`src/rtl/chip8_loader.sv`:
```
`default_nettype none
// ============================================================================
// Module   : chip8_loader
// Purpose  : Serial program loader for the CHIP-8 core. Parses a framed
//            image (SYNC, LEN_H, LEN_L, payload, XOR checksum) from the UART
//            receiver, writes the payload into program memory from LOAD_BASE,
//            stalls the interpreter while loading and answers ACK/NAK.
// Revision : 1.0 - initial release
// ============================================================================
module chip8_loader #(
  parameter int         ADDR_WIDTH     = 12,
  parameter int         LOAD_BASE      = 512,
  parameter int         MAX_LEN        = 3584,
  parameter logic [7:0] SYNC_BYTE      = 8'hA5,
  parameter int         TIMEOUT_CYCLES = 1000000,
  parameter logic [7:0] ACK_BYTE       = 8'h06,
  parameter logic [7:0] NAK_BYTE       = 8'h15
) (
  input  logic                  clk,
  input  logic                  rst_n,
  input  logic [7:0]            rx_i,
  input  logic                  rx_i_v,
  output logic                  we,
  output logic [ADDR_WIDTH-1:0] waddr,
  output logic [7:0]            d,
  output logic                  cpu_hold,
  output logic [7:0]            tx_o,
  output logic                  tx_o_v,
  input  logic                  tx_busy_i,
  output logic                  done
);

  // Inter-byte timeout counter width; it never needs to hold more than
  // TIMEOUT_CYCLES-1 because expiry is detected one step before wrap.
  localparam int                TW       = $clog2(TIMEOUT_CYCLES + 1);
  localparam logic [TW-1:0]     TMO_LAST = TW'(TIMEOUT_CYCLES - 1);
  localparam logic [15:0]       LEN_MAX  = 16'(MAX_LEN);
  localparam logic [ADDR_WIDTH-1:0] BASE_ADDR = ADDR_WIDTH'(LOAD_BASE);

  typedef enum logic [2:0] {
    S_IDLE  = 3'd0,
    S_LEN_H = 3'd1,
    S_LEN_L = 3'd2,
    S_DATA  = 3'd3,
    S_CHK   = 3'd4,
    S_RESP  = 3'd5
  } state_e;

  state_e                state_q;
  logic [15:0]           len_q;
  logic [15:0]           idx_q;
  logic [7:0]            chk_q;
  logic [TW-1:0]         tmo_q;
  logic                  ack_q;
  logic                  we_q;
  logic [ADDR_WIDTH-1:0] waddr_q;
  logic [7:0]            d_q;
  logic                  cpu_hold_q;
  logic [7:0]            tx_o_q;
  logic                  tx_o_v_q;
  logic                  done_q;

  // Next-step values derived from the current registers and incoming byte.
  logic [15:0]           idx_d;
  logic [15:0]           len_d;
  logic [ADDR_WIDTH-1:0] waddr_d;
  logic                  in_frame_d;

  // Address arithmetic: LEN <= MAX_LEN keeps LOAD_BASE+idx inside memory,
  // so truncating idx to the address width loses nothing.
  assign idx_d      = idx_q + 16'd1;
  assign len_d      = {len_q[15:8], rx_i};
  assign waddr_d    = BASE_ADDR + idx_q[ADDR_WIDTH-1:0];
  assign in_frame_d = (state_q == S_LEN_H) || (state_q == S_LEN_L) ||
                      (state_q == S_DATA)  || (state_q == S_CHK);

  // Frame parser, write port, inter-byte timeout and response generator.
  always_ff @(posedge clk or negedge rst_n) begin
    if (!rst_n) begin
      state_q    <= S_IDLE;
      len_q      <= 16'd0;
      idx_q      <= 16'd0;
      chk_q      <= 8'd0;
      tmo_q      <= '0;
      ack_q      <= 1'b0;
      we_q       <= 1'b0;
      waddr_q    <= '0;
      d_q        <= 8'd0;
      cpu_hold_q <= 1'b0;
      tx_o_q     <= 8'd0;
      tx_o_v_q   <= 1'b0;
      done_q     <= 1'b0;
    end else begin
      we_q     <= 1'b0;
      tx_o_v_q <= 1'b0;
      done_q   <= 1'b0;

      // Timeout only runs inside a frame. A strobe in the expiry cycle wins
      // because the state case below only acts on strobes and overrides.
      if (in_frame_d) begin
        if (rx_i_v) begin
          tmo_q <= '0;
        end else if (tmo_q == TMO_LAST) begin
          tmo_q   <= '0;
          ack_q   <= 1'b0;
          state_q <= S_RESP;
        end else begin
          tmo_q <= tmo_q + 1'b1;
        end
      end else begin
        tmo_q <= '0;
      end

      case (state_q)
        S_IDLE: begin
          if (rx_i_v && (rx_i == SYNC_BYTE)) begin
            cpu_hold_q <= 1'b1;
            state_q    <= S_LEN_H;
          end
        end
        S_LEN_H: begin
          if (rx_i_v) begin
            len_q[15:8] <= rx_i;
            state_q     <= S_LEN_L;
          end
        end
        S_LEN_L: begin
          if (rx_i_v) begin
            len_q <= len_d;
            idx_q <= 16'd0;
            chk_q <= 8'd0;
            if (len_d > LEN_MAX) begin
              ack_q   <= 1'b0;
              state_q <= S_RESP;
            end else if (len_d == 16'd0) begin
              state_q <= S_CHK;
            end else begin
              state_q <= S_DATA;
            end
          end
        end
        S_DATA: begin
          if (rx_i_v) begin
            we_q    <= 1'b1;
            waddr_q <= waddr_d;
            d_q     <= rx_i;
            chk_q   <= chk_q ^ rx_i;
            idx_q   <= idx_d;
            if (idx_d == len_q) begin
              state_q <= S_CHK;
            end
          end
        end
        S_CHK: begin
          if (rx_i_v) begin
            ack_q   <= (rx_i == chk_q);
            state_q <= S_RESP;
          end
        end
        S_RESP: begin
          // Bytes arriving here are dropped. On NAK the hold stays set since
          // memory may already be partially overwritten.
          if (!tx_busy_i) begin
            tx_o_v_q <= 1'b1;
            tx_o_q   <= ack_q ? ACK_BYTE : NAK_BYTE;
            if (ack_q) begin
              cpu_hold_q <= 1'b0;
              done_q     <= 1'b1;
            end
            state_q <= S_IDLE;
          end
        end
        default: state_q <= S_IDLE;
      endcase
    end
  end

  assign we       = we_q;
  assign waddr    = waddr_q;
  assign d        = d_q;
  assign cpu_hold = cpu_hold_q;
  assign tx_o     = tx_o_q;
  assign tx_o_v   = tx_o_v_q;
  assign done     = done_q;

endmodule
`default_nettype wire

```
`config.mk`:
```
export PLATFORM = ihp-sg13g2
export DESIGN_NAME = chip8_loader
export DESIGN_NICKNAME = d
export VERILOG_FILES = /design/src/rtl/chip8_loader.sv
export SDC_FILE = /design/constraint.sdc
export NUM_CORES = 1
export LEC_CHECK = 0
export ABC_AREA = 1
export BUFFER_PORTS_ARGS = -buffer_cell sg13g2_buf_1
export CAP_MARGIN = 40
export CORE_UTILIZATION = 60
export CTS_BUF_LIST = sg13g2_buf_8 sg13g2_buf_16
export DETAILED_ROUTE_END_ITERATION = 12
export PLACE_DENSITY = 0.88
export REMOVE_ABC_BUFFERS = 1
export SETUP_SLACK_MARGIN = 0.2
export SLEW_MARGIN = 20
export SYNTH_ARGS = -nofsm -noshare
export SYNTH_HDL_FRONTEND = slang
export SYNTH_SLANG_ARGS = --single-unit
```
`constraint.sdc`:
```
create_clock -name clk -period 4.95 [get_ports clk]
set_input_delay 0.2475 -clock clk [delete_from_list [all_inputs] [get_ports clk]]
set_output_delay 0.2475 -clock clk [all_outputs]
set_load 0.02 [all_outputs]
```
# Word-level counts from Yosys, hierarchy flattened
# Index checks and enable logic that the tools add are counted.
[totals]
ff_bits = 96
input_bits = 12
output_inout_bits = 32
wordCells = 92
[op_classes]
add_sub_neg = 3
magnitude_cmp = 1
eq_ne = 14
mux = 43
bitwise_logic = 3
reduce_logical = 14
[ops]
columns = ["operator", "count"]
rows = [
  ["$mux 20", 3],
  ["$mux 3", 12],
  ["$mux 16", 2],
  ["$pmux 16 s2", 1],
  ["$pmux 8 s2", 2],
  ["$mux 8", 3],
  ["$add 20x1->20 const B", 1],
  ["$eq 20x20->1 const B", 1],
  ["$pmux 3 s6", 1],
  ["$add 16x1->16 const B", 1],
  ["$eq 16x16->1", 1],
  ["$gt 16x12->1 const B", 1],
  ["$logic_not 16->1", 1],
  ["$mux 1", 16],
  ["$add 10x12->12 const A", 1],
  ["$ne 2x2->1 const B", 5],
  ["$eq 8x8->1", 1],
  ["$eq 8x8->1 const B", 1],
  ["$xor 8x8->8", 1],
  ["$eq 3x2->1 const B", 2],
  ["$eq 3x3->1 const B", 2],
  ["$reduce_and 2->1", 3],
  ["$reduce_and 3->1", 2],
  ["$mux 5", 1],
  ["8 further kinds", 13],
]

# Longest topological paths before layout
# Gate-level depths: netlist of the first run.
[logic_depth]
word_depth = 8
ltp_mapped = 21

# Worst setup path after synthesis of the first run
# No wires, ideal clock.
[synth_path]
path_type = "register to register"
from = "register tmo_q[0]"
to = "register tmo_q[19]"
setup_ps = 119
t_arrival_ps = 1452
required_time_ps = 4831
setup_slack_ps = 3379
stages_incl_launch_ff = 16
n_path_buf = 0
synth_period_minus_slack_ps = 1571
cell_sequence = "dfrbpq_1 -> nand2_2 -> nor2b_2 -> nand2_2 -> nor2b_2 -> nand2_2 -> nor4_2 -> nand2_2 -> nor4_2 -> nand2_2 -> nor3_2 -> nand2_2 -> nor2_2 -> nand2_2 -> xor2_1 -> nor2_2"
[synth_via]
elab_chain_cells = 4
[synth_rtl]
columns = ["item", "line_no", "rtl"]
rows = [
  ["start: declaration", "53", "logic [TW-1:0] tmo_q;"],
  ["start signal: assignment", "108", "tmo_q <= tmo_q + 1'b1;"],
  ["$add 20x1->20 / $eq 20x20->1 (equally long branches)", "108, 103", ""],
  ["$mux 20 *", "103", "end else if (tmo_q == TMO_LAST) begin"],
  ["$mux 20 *", "101", "if (rx_i_v) begin"],
  ["$mux 20 *", "100", "if (in_frame_d) begin"],
]
# Mark *: on every way between the ends. The rest lies on a longest branch, timed or not.
# A chain may end at the register's enable or synchronous reset.

# Worst setup path in the final report of the first run
[layout_path]
from = "register idx_q[0]"
to = "register state_q[1]"
[layout_via]
elab_chain_cells = 5
[layout_rtl]
columns = ["item", "line_no", "rtl"]
rows = [
  ["start: declaration", "51", "logic [15:0] idx_q;"],
  ["start signal: assignment", "148", "idx_q <= idx_d;"],
  ["$add 16x1->16", "71", "assign idx_d = idx_q + 16'd1;"],
  ["$eq 16x16->1", "149", "if (idx_d == len_q) begin"],
  ["$mux 3", "149", ""],
  ["$mux 3", "143", "if (rx_i_v) begin"],
  ["$pmux 3 s6", "114", "case (state_q)"],
  ["end signal: assignment", "118", "state_q <= S_LEN_H;"],
  ["end signal: assignment", "150", "state_q <= S_CHK;"],
  ["end signal: assignment", "157", "state_q <= S_RESP;"],
  ["end: declaration", "49", "state_e state_q;"],
]
# No other way between the ends.

==> summary.md, run 1 <==
| Metric | Value |
|---|---|
| Status | `complete, but fails checks` |
| Clock Path Buffers | `2` |
| N_diodes | `0` |
| Antenna-violating nets left | `0` |
| Syn Inst Count | `~530` |
| #FFs+latches synth | `a little over 90` |
| Final Max Tran Viols | `0` |
| Tap Cells | `0` |
| Final setup TNS | `0 ns` |
| CP Launch Type | `flip-flop` |
| Power per cell area | `around 270 nW/um2` |
| Post-synthesis cell type count | `27` |
| Std-Cell Core Area | `about 13000 um2` |
| Normalized max-slew margin | `85.4%` |
| Max Cap Viol | `0` |
| H-tree depth | `4` |
| Global-route wire length before repair | `~23000 um` |
| WP data required | `5.12 ns` |
| Dpl hpwl | `10300 um` |
| Place WS | `around 3.1 ns` |
| CTS tree | `done` |
| Final worst slack | `about 3 ns` |
| Setup crit end kind | `flip-flop` |
| Fraction of layout instances using a drive strength above 1 | `under 10%` |
| R2R cell count | `15` |
| Skew-Pair Late Insertion Delay | `approximately 0.3 ns` |
| Num rows | `30` |
| Hold slack | `about 0.11 ns` |
| Tot GR Track Use | `around 8.4%` |
| Vias in the first global route | `3700` |
| Average cell area after synthesis | `15.4 um2` |
| Area growth syn-to-layout | `14.0%` |
| DR WL/cell | `22.8 um` |
| CTS resizes | `0` |
| # hold bufs at CTS | `0` |
| Largest net degree at the start of global routing | `17` |
| Die W | `roughly 150 um` |
| Fill count | `571` |
| Final setup violation count | `0` |
| RSZ-0062 raised after global routing | `no` |
| Clock Sink Count | `91` |
| Worst hold endpoint | `tx_o_v$_DFF_PN0_` |
| Leak | `a little over 300 nW` |
| Final nets | `611` |
| Fmax | `approximately 0.53 GHz` |
| Total grt overflow | `0` |
| Clock root buffer | `buf_8` |
| Setup CP Type | `reg -> reg` |
| Worst hold path type | `in -> reg` |
| Top-area cell type share of the netlist area | `~55%` |
| Hold path depth | `2` |
| Dominant cells by area after synthesis | `dfrbpq_1, nand2_1, nor2_1, inv_1, o21ai_1` |
| Final Hold Fails | `0` |
| Synth Warn # | `1` |
| Clock buffer count from CTS | `17` |
| Worst setup path startpoint | `idx_q[0]$_DFFE_PN0P_` |
| Final cell count without fillers | `between 600 and 700` |
| Critical Path Fanout Max | `7` |
| Hold Startpoint | `tx_busy_i` |
| DR vias/cell | `6.20` |
| Final min period | `around 1.9 ns` |
| Worst path arrival time | `2.07 ns` |
| Drt pass-1 iters | `4` |
| Worst Skew | `0.0157 ns` |
| R2R setup slack | `3.05 ns` |
| Full die area | `22900 um2` |
| # IOs | `44` |
| Starting Density | `between 60% and 70%` |
| Initial antenna violation count | `0` |
| Initial DRC count | `251` |
| RR Endpoint | `state_q[1]$_DFF_PN0_` |
| Max-fanout violation count | `1` |
| # DRC | `0` |
| Worst r2r src | `idx_q[0]$_DFFE_PN0P_` |
| Clock transition at path regs | `roughly 0.030 ns` |
| Register area share after synthesis | `between 50% and 60%` |
| Worst vdd ir | `0.00286 V` |
| Synth area leader | `dfrbpq_1` |
| Tcrit/Tclk final | `38.3%` |
| Area of the mapped netlist | `between 8000 and 9000 um2` |
| GP Congestion | `0.492` |
| Drt total wl | `about 14000 um` |
| Chip height | `about 150 um` |
| Via count | `~3700` |
| Worst-margin pin slew | `~0.37 ns` |
| Fin util | `70.4%` |
| Placed cells | `580` |
| Failing checks | `fanout limit` |
| Post-CTS setup buffers | `0` |
| IO buf count | `39` |
==> logic make-up (layout without fill, tap and decap cells) <==
family	after synthesis	in the layout	share of synthesized area, %
multiplexers	1	1	0.223
buffers and inverters	89	160	6.62
XOR/XNOR	18	18	3.21
AND/OR/NAND/NOR	253	253	26.5
other	1	4	0.0892
flip-flops	91	91	54.8
AO/OA/AOI/OAI	75	75	8.56
==> registers in the layout, summed over array words and instances (netlist names), 3 cells and up <==
register  count
waddr        12
state_q       3
chk_q         8
tx_o          3
tmo_q        20
d             8
len_q        16
idx_q        16
==> synth_stat cells, drive strengths merged <==
master	instances
a21o	3
a21oi	34
a221oi	1
and4	1
buf	21
dfrbpq	91
inv	68
mux2	1
nand2	99
nand2b	9
nand3	17
nand3b	2
nand4	7
nor2	68
nor2b	10
nor3	32
nor4	8
o21ai	37
tielo	1
xnor2	5
xor2	13
==> stage by stage <==
stage	cell area (um2)	power [mW]
after global placement	8500	1.79
after CTS	9280	2.53
after floorplan	7990	1.65
after detailed placement	8500	1.82
final	9280	2.52
after global routing	9280	2.63
==> critical path, stage by stage, from the launching register on <==
cell,delay (ns)
dfrbpq_1,0.26
nand2_2,0.12
nor3_2,0.12
nand3_1,0.21
nor3_2,0.13
nand3_1,0.16
nor3_2,0.16
nand3_1,0.16
nand3_1,0.08
nand2_1,0.07
nor2b_2,0.06
nand2_2,0.07
nand2_2,0.05
nand2_2,0.05
nand2_2,0.03
nand2_1,0.05
==> final cells by class <==
type / count / area (um2) / share of cell area, %
Inverter: 68 / 370 / 3.99
Sequential cell: 91 / 4460 / 48.1
Clock inverter: 5 / 27.2 / 0.293
Timing Repair Buffer: 70 / 508 / 5.48
Clock buffer: 17 / 749 / 8.08
Tie cell: 4 / 29.0 / 0.313
Multi-Input combinational cell: 347 / 3140 / 33.8
==> layer usage <==
metal   wire length (um)  up-vias  GRT usage, %
Metal4               794        2         0.237
Metal3              5600      139          12.1
Metal5                18        -             0
Metal2              7290     1685          22.9
Metal1                 -     1908             -
==> power breakdown <==
| group | internal (mW) | switching (mW) | total, mW |
|---|---|---|---|
| registers | 1.28 | 0.0924 | 1.37 |
| logic | 0.166 | 0.285 | 0.450 |
| clock network | 0.486 | 0.215 | 0.701 |
| total | 1.93 | 0.592 | 2.52 |
==> cells in the final DEF, fill, tap and decap left out, types with 7 or more instances in the layout <==
cell,synthesis,routed
a21oi_1,34,34
dfrbpq_1,91,91
buf_1,20,70
nor2b_1,7,7
nand2b_1,9,9
buf_16,0,16
xor2_1,13,13
nand2_2,14,14
nand4_1,7,7
nor2_1,66,66
inv_1,68,73
nor3_1,27,27
nand2_1,85,85
nand3_1,17,17
o21ai_1,37,37
==> how the worst max path moves through the flow <==
| stage | slack (ns) | cells past startpoint | end |
|---|---|---|---|
| finish | 3.05 | 15 | state_q[1]$_DFF_PN0_ |
| global route | 2.86 | 15 | state_q[1]$_DFF_PN0_ |
| CTS | 3.08 | 15 | state_q[1]$_DFF_PN0_ |
| detailed placement | 3.12 | 15 | state_q[1]$_DFF_PN0_ |
| global placement | 3.21 | 13 | state_q[2]$_DFF_PN0_ |
| floorplan | 2.49 | 7 | waddr[11]$_DFFE_PN0P_ |
(Power assumes the default switching activity.)
==> run 2, diff against run 1 <==
CORE_UTILIZATION = 53   (was 60)
PLACE_DENSITY = 0.83   (was 0.88)
clock period = 1.66 ns   (was 4.95 ns; I/O delays follow)
==> run 2 against run 1 <==
Effect of this change:
- highest routed layer unchanged
- via count up 20%
- cell count up 23%
- first-iteration DRC count grew 24%
- count of clock-buffer cells in the layout did not move
- critical endpoint is now tmo_q[4]$_DFF_PN0_
- combinational power rose to 3.2 times the previous value
- global-route usage up 0.51 points
- largest cell class unchanged
- sequential power rose to 3.0 times the previous value
- clock power rose to 3.0 times the previous value
- the run ends with fanout limit, setup timing unresolved
- worst setup slack got worse by 3.3 ns
- largest power group unchanged
- non-clock buffer count rose by 137
- clock skew decreased by 0.0044 ns
==> summary.md, run 2 (synthesis results as in run 1) <==
| Metric | Value |
|---|---|
| Status | `complete, but fails checks` |
| Failing checks | `fanout limit, setup timing` |
| Starting Density | `54.5% (-7.2 points)` |
| Worst path arrival time | `2.12 ns (+0.05 ns)` |
| Tap Cells | `0 (unchanged)` |
| Initial antenna violation count | `0 (unchanged)` |
| Max reg flops | `20 (unchanged)` |
| Dpl hpwl | `10600 um (+2.6%)` |
| Normalized max-slew margin | `88.1% (+2.7 points)` |
| Std-Cell Core Area | `14900 um2 (+13%)` |
| Clock Path Buffers | `2 (unchanged)` |
| Setup CP Type | `reg -> reg` |
| RR Endpoint | `tmo_q[4]$_DFF_PN0_` |
| Sw Ratio | `24.0% (+0.52 points)` |
| Max Cap Viol | `0 (unchanged)` |
| CP cell instances | `nand2_2, nor2b_2, nand2_2, buf_1, buf_1, buf_1, buf_1, buf_1, buf_1, buf_2, buf_2, buf_2, buf_1, buf_1, buf_1, buf_1, buf_1, buf_1, buf_2, inv_4, nor2_2, nor3_2` |
| Skew-Pair Late Insertion Delay | `0.30 ns (about the same)` |
| Full die area | `25300 um2 (+10%)` |
| Cell-internal power | `5.82 mW (+200%)` |
| Drt total wl | `17700 um (+29%)` |
| Tot GR Track Use | `8.96% (+0.51 points)` |
| Clock transition at path regs | `0.03 ns (about the same)` |
| IO buf count | `39 (unchanged)` |
| Fraction of layout instances using a drive strength above 1 | `17.2% (+10 points)` |
| Clock power frac | `27.9% (about the same)` |
| Clock buffer count from CTS | `17 (unchanged)` |
| CP peak stage delay | `0.20 ns (-0.06 ns)` |
| Placed cells | `601 (+3.6%)` |
| Switching power | `1.84 mW (+210%)` |
| # IOs | `44 (unchanged)` |
| Worst r2r src | `tmo_q[0]$_DFF_PN0_` |
| Final nets | `748 (+22%)` |
| R2R setup slack | `-0.30 ns (-3.35 ns)` |
| Max-fanout violation count | `1 (unchanged)` |
| Commonest non-fill, non-tap cell in the layout | `buf_1` |
| WP data required | `1.82 ns (-3.30 ns)` |
| Worst setup path startpoint | `tmo_q[0]$_DFF_PN0_` |
| Largest registers | `tmo_q x20, idx_q x16, len_q x16` |
| Final Max Tran Viols | `0 (unchanged)` |
| Fill count | `647 (+13%)` |
| Combinational Power Share | `18.9% (+1.0 points)` |
| Final cell count without fillers | `739 (+23%)` |
| DR WL/cell | `24.0 um (+5.4%)` |
| CTS tree | `done` |
| Hold slack | `0.0354 ns (-0.0738 ns)` |
| Clock Sink Count | `91 (unchanged)` |
| Area of the multi-input gates | `3290 um2 (+5.0%)` |
| Final worst slack | `-0.297 ns (-3.35 ns)` |
| Worst Skew | `0.0112 ns (-0.00443 ns)` |
| Largest net degree at the start of global routing | `17 (unchanged)` |
| Final setup violation count | `18 (+18)` |
| Cell mode on critical path | `buf_1` |
| Global-route wire length before repair | `26700 um (+17%)` |
| Metal2 Routed Length | `9210 um (+26%)` |
| CP Launch Type | `flip-flop` |
| CP max stage cell | `dfrbpq_2` |
| Worst-margin pin slew | `0.297 ns (-0.0681 ns)` |
| N_diodes | `0 (unchanged)` |
| Leak | `351 nW (+14%)` |
| Critical path endpoint | `tmo_q[4]$_DFF_PN0_` |
| Drt pass-1 iters | `5 (+1)` |
| Final min period | `1.96 ns (+0.0594 ns)` |
| Metal3 wire length | `6990 um (+25%)` |
| Antenna-violating nets left | `0 (unchanged)` |
| Total grt overflow | `0 (unchanged)` |
| H-tree depth | `4 (unchanged)` |
| Fmax | `0.511 GHz (-3.0%)` |
| Final Hold Fails | `0 (unchanged)` |
| Tcrit/Tclk final | `118% (+80 points)` |
| Die W | `159 um (+4.9%)` |
| Worst hold path type | `in -> reg` |
| Largest Register | `tmo_q` |
| Most frequent cells in the layout | `buf_1, dfrbpq_1, nand2_1` |
| Sequential Power Share | `53.2% (-1.1 points)` |
| Initial DRC count | `312 (+24%)` |
| RSZ-0062 raised after global routing | `yes` |
| Vias in the first global route | `4321 (+17%)` |
| Chip height | `159 um (+4.9%)` |
| Area growth syn-to-layout | `29.6%` |
| Clock root buffer | `buf_8` |
| R2R cell count | `22 (+7)` |
| DR vias/cell | `6.08 (-1.9%)` |
| Via count | `4495 (+20%)` |
| Worst vdd ir | `0.0142 V (+400%)` |
| # DRC | `0 (unchanged)` |
| Critical Path Fanout Max | `2 (-5)` |
| Power per cell area | `726 nW/um2 (+170%)` |
| Setup crit end kind | `flip-flop` |
| Reg area | `4470 um2 (+0.24%)` |
| Metal4 Routed Length | `1520 um (+91%)` |
| GP Congestion | `0.498 (+1.3%)` |
| Num rows | `32 (+6.7%)` |
-- run 2: cell types whose count changed in the layout (fill, tap and decap cells not counted), moves of 6 or more --
cell	delta
nor3_2	+8
buf_2	+37
nor3_1	-8
nand2_2	+11
nand2_1	-11
buf_1	+98
inv_1	-6
dfrbpq_1	-6
nor2_1	-11
nor2_2	+11
dfrbpq_2	+6
-- run 2: metal layers --
layer   part of all wire, %  vias to the layer above  track usage (%)
Metal2                   52                     2069             24.0
Metal1                    -                     2188                -
Metal3                   39                      236             12.5
Metal5                0.051                        -                0
Metal4                  8.6                        2            0.820
-- run 2: power groups by stage --
| stage | logic, mW | clock network [mW] | registers (mW) |
|---|---|---|---|
| after floorplan | 0.739 | 0 | 4.18 |
| after global placement | 1.29 | 0 | 4.06 |
| after detailed placement | 1.34 | 0 | 4.09 |
| after CTS | 1.40 | 2.14 | 4.07 |
| after global routing | 1.62 | 2.24 | 4.13 |
| final | 1.45 | 2.13 | 4.07 |
-- run 2: worst max-delay path: cells and delay by family, from the launching register on --
family	cells	cell delay (ns)
AND/OR/NAND/NOR	5	0.35
buffers and inverters	17	1.26
flip-flops	1	0.20
-- run 2: worst min path at each step --
stage | start | end | slack, ns | depth (start not counted)
global route | rx_i[3] | len_q[3]$_DFFE_PN0P_ | 0.03 | 3
CTS | rx_i[3] | len_q[3]$_DFFE_PN0P_ | 0.02 | 3
finish | rx_i[3] | len_q[3]$_DFFE_PN0P_ | 0.04 | 3
floorplan | tx_busy_i | tx_o_v$_DFF_PN0_ | 0.15 | 1
global placement | tx_busy_i | tx_o_v$_DFF_PN0_ | 0.23 | 2
detailed placement | tx_busy_i | tx_o_v$_DFF_PN0_ | 0.23 | 2
-- run 2: through the flow --
| stage | utilization, % | instance area (um2) | setup WS (ns) | total power [mW] | TNS [ns] |
|---|---|---|---|---|---|
| floorplan | - | 7990 | -0.798 | 4.92 | -19.10 |
| global placement | 58.0 | 8660 | 0.0594 | 5.35 | 0 |
| detailed placement | 58.0 | 8660 | -0.0374 | 5.43 | -0.0374 |
| CTS | 68.6 | 10200 | 0.0255 | 7.61 | 0 |
| global route | 70.7 | 10500 | -0.341 | 7.99 | -4.21 |
| finish | 70.7 | 10500 | -0.297 | 7.66 | -2.16 |
-- run 2: what timing repair did --
| item | CTS | global route |
|---|---|---|
| hold endpoints to repair | 1 | 0 |
| gates resized for setup | 15 | 67 |
| setup buffers | 100 | 15 |
| pin swaps | 10 | 21 |
| setup endpoints to repair | 8 | 21 |
| hold buffers | 1 | 0 |
-- run 2: final cells by class --
class | count | area share (%)
tie | 4 | 0.275
multi-input combinational | 347 | 31.2
timing repair buffer | 207 | 15.1
clock buffer | 17 | 7.10
sequential | 91 | 42.4
inverter | 68 | 3.68
clock inverter | 5 | 0.258
==> run 3, diff against run 2 <==
CELL_PAD_IN_SITES_DETAIL_PLACEMENT = 0   (was not set)
CELL_PAD_IN_SITES_GLOBAL_PLACEMENT = 1   (was not set)
CORE_UTILIZATION = 42   (was 53)
PLACE_DENSITY = 0.82   (was 0.83)
==> run 3 against run 2 <==
Effect of this change:
- combinational power decreased by 6%
- routed wire length down 11%
- count of clock-buffer cells in the layout stayed put
- the run still ends with fanout limit, setup timing unresolved
- cell count down 6.0%
- clock skew fell by 0.00053 ns
- critical path type unchanged
- hold slack better by 0.0086 ns
- sequential share of layout area rose by 1.4 points
- fmax is 5.7% higher
- die area rose by 20%
- largest power group unchanged
- global-route usage shrank 1.8 points
- worst setup slack improved by 0.11 ns
==> summary.md, run 3 (synthesis results as in run 1) <==
| Metric | Value |
|---|---|
| Num rows | `36 (+13%)` |
| Placed cells | `600 (-0.17%)` |
| Tap Cells | `0 (unchanged)` |
| Clock buffer count from CTS | `17 (unchanged)` |
| DR vias/cell | `5.62 (-7.7%)` |
| Worst path arrival time | `2.01 ns (-0.11 ns)` |
| Final worst slack | `-0.191 ns (+0.106 ns)` |
| Final setup violation count | `14 (-4)` |
| Most frequent cells in the layout | `buf_1, dfrbpq_1, nand2_1` |
| Worst hold path type | `in -> reg` |
| Initial antenna violation count | `0 (unchanged)` |
| Fraction of layout instances using a drive strength above 1 | `15.8% (-1.4 points)` |
| Sequential Power Share | `53.8% (+0.6 points)` |
| Normalized max-slew margin | `86.4% (-1.7 points)` |
| Dpl hpwl | `10800 um (+1.6%)` |
| Max reg flops | `20 (unchanged)` |
| Clock power frac | `28.1% (+0.2 points)` |
| Status | `complete, but fails checks` |
| Metal4 Routed Length | `338 um (-78%)` |
| RSZ-0062 raised after global routing | `yes` |
| Starting Density | `43.1% (-11 points)` |
| WP data required | `1.82 ns (about the same)` |
| Tot GR Track Use | `7.17% (-1.8 points)` |
| Largest net degree at the start of global routing | `17 (unchanged)` |
| Cell-internal power | `5.77 mW (-0.77%)` |
| Tcrit/Tclk final | `112% (-6.4 points)` |
| Area of the multi-input gates | `3260 um2 (-0.99%)` |
| Clock Sink Count | `91 (unchanged)` |
| Worst vdd ir | `0.0138 V (-3.0%)` |
| Fin util | `54.0% (-17 points)` |
| Std-Cell Core Area | `18900 um2 (+27%)` |
| Vias in the first global route | `4033 (-6.7%)` |
| # IOs | `44 (unchanged)` |
| Drt pass-1 iters | `4 (-1)` |
| Max Cap Viol | `0 (unchanged)` |
| Largest registers | `tmo_q x20, idx_q x16, len_q x16` |
| Final nets | `704 (-5.9%)` |
| Metal3 wire length | `6580 um (-5.9%)` |
| Metal2 Routed Length | `8790 um (-4.6%)` |
| Combinational Power Share | `18.1% (-0.8 points)` |
| Final cell count without fillers | `695 (-6.0%)` |
| Leak | `599 nW (+71%)` |
| Full die area | `30300 um2 (+20%)` |
| Skew-Pair Late Insertion Delay | `0.30 ns (about the same)` |
| Hold slack | `0.0440 ns (+0.00855 ns)` |
| Global-route wire length before repair | `25300 um (-5.1%)` |
| Commonest non-fill, non-tap cell in the layout | `buf_1` |
| Die W | `174 um (+9.6%)` |
| H-tree depth | `4 (unchanged)` |
| Clock root buffer | `buf_8` |
| Worst Skew | `0.0107 ns (-0.000529 ns)` |
| Area growth syn-to-layout | `25.2%` |
| Switching power | `1.75 mW (-5.1%)` |
| Setup crit end kind | `flip-flop` |
| Drt total wl | `15700 um (-11%)` |
| Fill count | `1057 (+63%)` |
| Cell area after layout | `10200 um2 (-3.4%)` |
| GP Congestion | `0.491 (-1.4%)` |
| Largest Register | `tmo_q` |
| Reg area | `4470 um2 (about the same)` |
| Final Hold Fails | `0 (unchanged)` |
| Clock Path Buffers | `2 (unchanged)` |
| Failing checks | `fanout limit, setup timing` |
| Final min period | `1.85 ns (-0.106 ns)` |
| Via count | `3903 (-13%)` |
| IO buf count | `39 (unchanged)` |
| Critical Path Fanout Max | `2 (unchanged)` |
| Setup CP Type | `reg -> reg` |
| Sw Ratio | `23.2% (-0.81 points)` |
| # DRC | `0 (unchanged)` |
| Final setup TNS | `-1.13 ns (+1.03 ns)` |
| Chip height | `174 um (+9.6%)` |
| Antenna-violating nets left | `0 (unchanged)` |
| DR WL/cell | `22.6 um (-5.8%)` |
| CTS tree | `done` |
| CP Launch Type | `flip-flop` |
| N_diodes | `0 (unchanged)` |
| Total grt overflow | `0 (unchanged)` |
| Max-fanout violation count | `1 (unchanged)` |
| Worst-margin pin slew | `0.340 ns (+0.0426 ns)` |
| Clock transition at path regs | `0.03 ns (about the same)` |
| Fmax | `0.540 GHz (+5.7%)` |
| Initial DRC count | `225 (-28%)` |
| Final Max Tran Viols | `0 (unchanged)` |
| Power per cell area | `738 nW/um2 (+1.6%)` |
| DP Area | `8650 um2 (-0.13%)` |
-- run 3: cell types whose count changed in the layout (fill, tap and decap cells not counted), sizes merged --
| cell | before | now |
|---|---|---|
| buf | 223 | 179 |
-- run 3: routing by layer --
layer	vias to the layer above	track usage (%)	part of all wire, %
Metal1	2093	-	-
Metal2	1752	18.8	56
Metal3	58	10.7	42
Metal4	0	0.0746	2.2
Metal5	-	0	0
-- run 3: stage by stage --
stage / power [mW] / setup slack [ns]
3_3_place_gp: 5.37 / 0.0486
6_report: 7.52 / -0.191
4_1_cts: 7.57 / -0.00110
3_5_place_dp: 5.41 / -0.0368
2_1_floorplan: 4.92 / -0.798
5_1_grt: 7.88 / -0.281
-- run 3: worst paths after layout --
path                                     start  slack (ns)  cells past startpoint                   end
max in group asynchronous                rst_n        1.05                      3   tmo_q[12]$_DFF_PN0_
min reg2reg                tx_o[2]$_DFFE_PN0P_        0.29                      1   tx_o[2]$_DFFE_PN0P_
min                                    rx_i[3]        0.04                      3  len_q[3]$_DFFE_PN0P_
max                         tmo_q[0]$_DFF_PN0_       -0.19                     22    tmo_q[3]$_DFF_PN0_
max reg2reg                 tmo_q[0]$_DFF_PN0_       -0.19                     22    tmo_q[3]$_DFF_PN0_
min in group asynchronous                rst_n        0.24                      2  waddr[6]$_DFFE_PN0P_
-- run 3: layout make-up --
type / instances / area share, %
inverters: 68 / 3.76
multi-input cells: 347 / 32.0
repair buffers: 163 / 12.6
tie cells: 4 / 0.285
clock inverters: 5 / 0.267
clock buffers: 17 / 7.35
flip-flops and latches: 91 / 43.8
-- run 3: repair_timing --
item / 4_1_cts / 5_1_grt
gates resized for setup: 25 / 41
endpoints found under the setup margin: 10 / 21
hold buffers: 1 / 0
pin swaps: 25 / 19
setup buffers: 64 / 8
hold endpoints to repair: 1 / 0
-- run 3: critical path, cell delays in order (launching register included) --
cell      delay, ns
dfrbpq_2       0.19
nand2_2        0.06
nor2b_2        0.08
buf_1          0.09
buf_2          0.08
buf_1          0.06
buf_1          0.07
buf_1          0.08
buf_2          0.08
buf_1          0.06
buf_1          0.07
buf_1          0.07
buf_2          0.07
buf_2          0.07
buf_2          0.07
buf_2          0.07
buf_2          0.07
buf_1          0.06
buf_1          0.06
buf_1          0.07
buf_2          0.08
nor2_2         0.04
nor3_2         0.08
-- run 3: power by group through the flow --
stage          combinational [mW]  sequential (mW)  clock [mW]
2_1_floorplan               0.739             4.18           0
3_3_place_gp                 1.31             4.06           0
3_5_place_dp                 1.33             4.08           0
4_1_cts                      1.37             4.05        2.15
5_1_grt                      1.54             4.10        2.24
6_report                     1.36             4.04        2.12
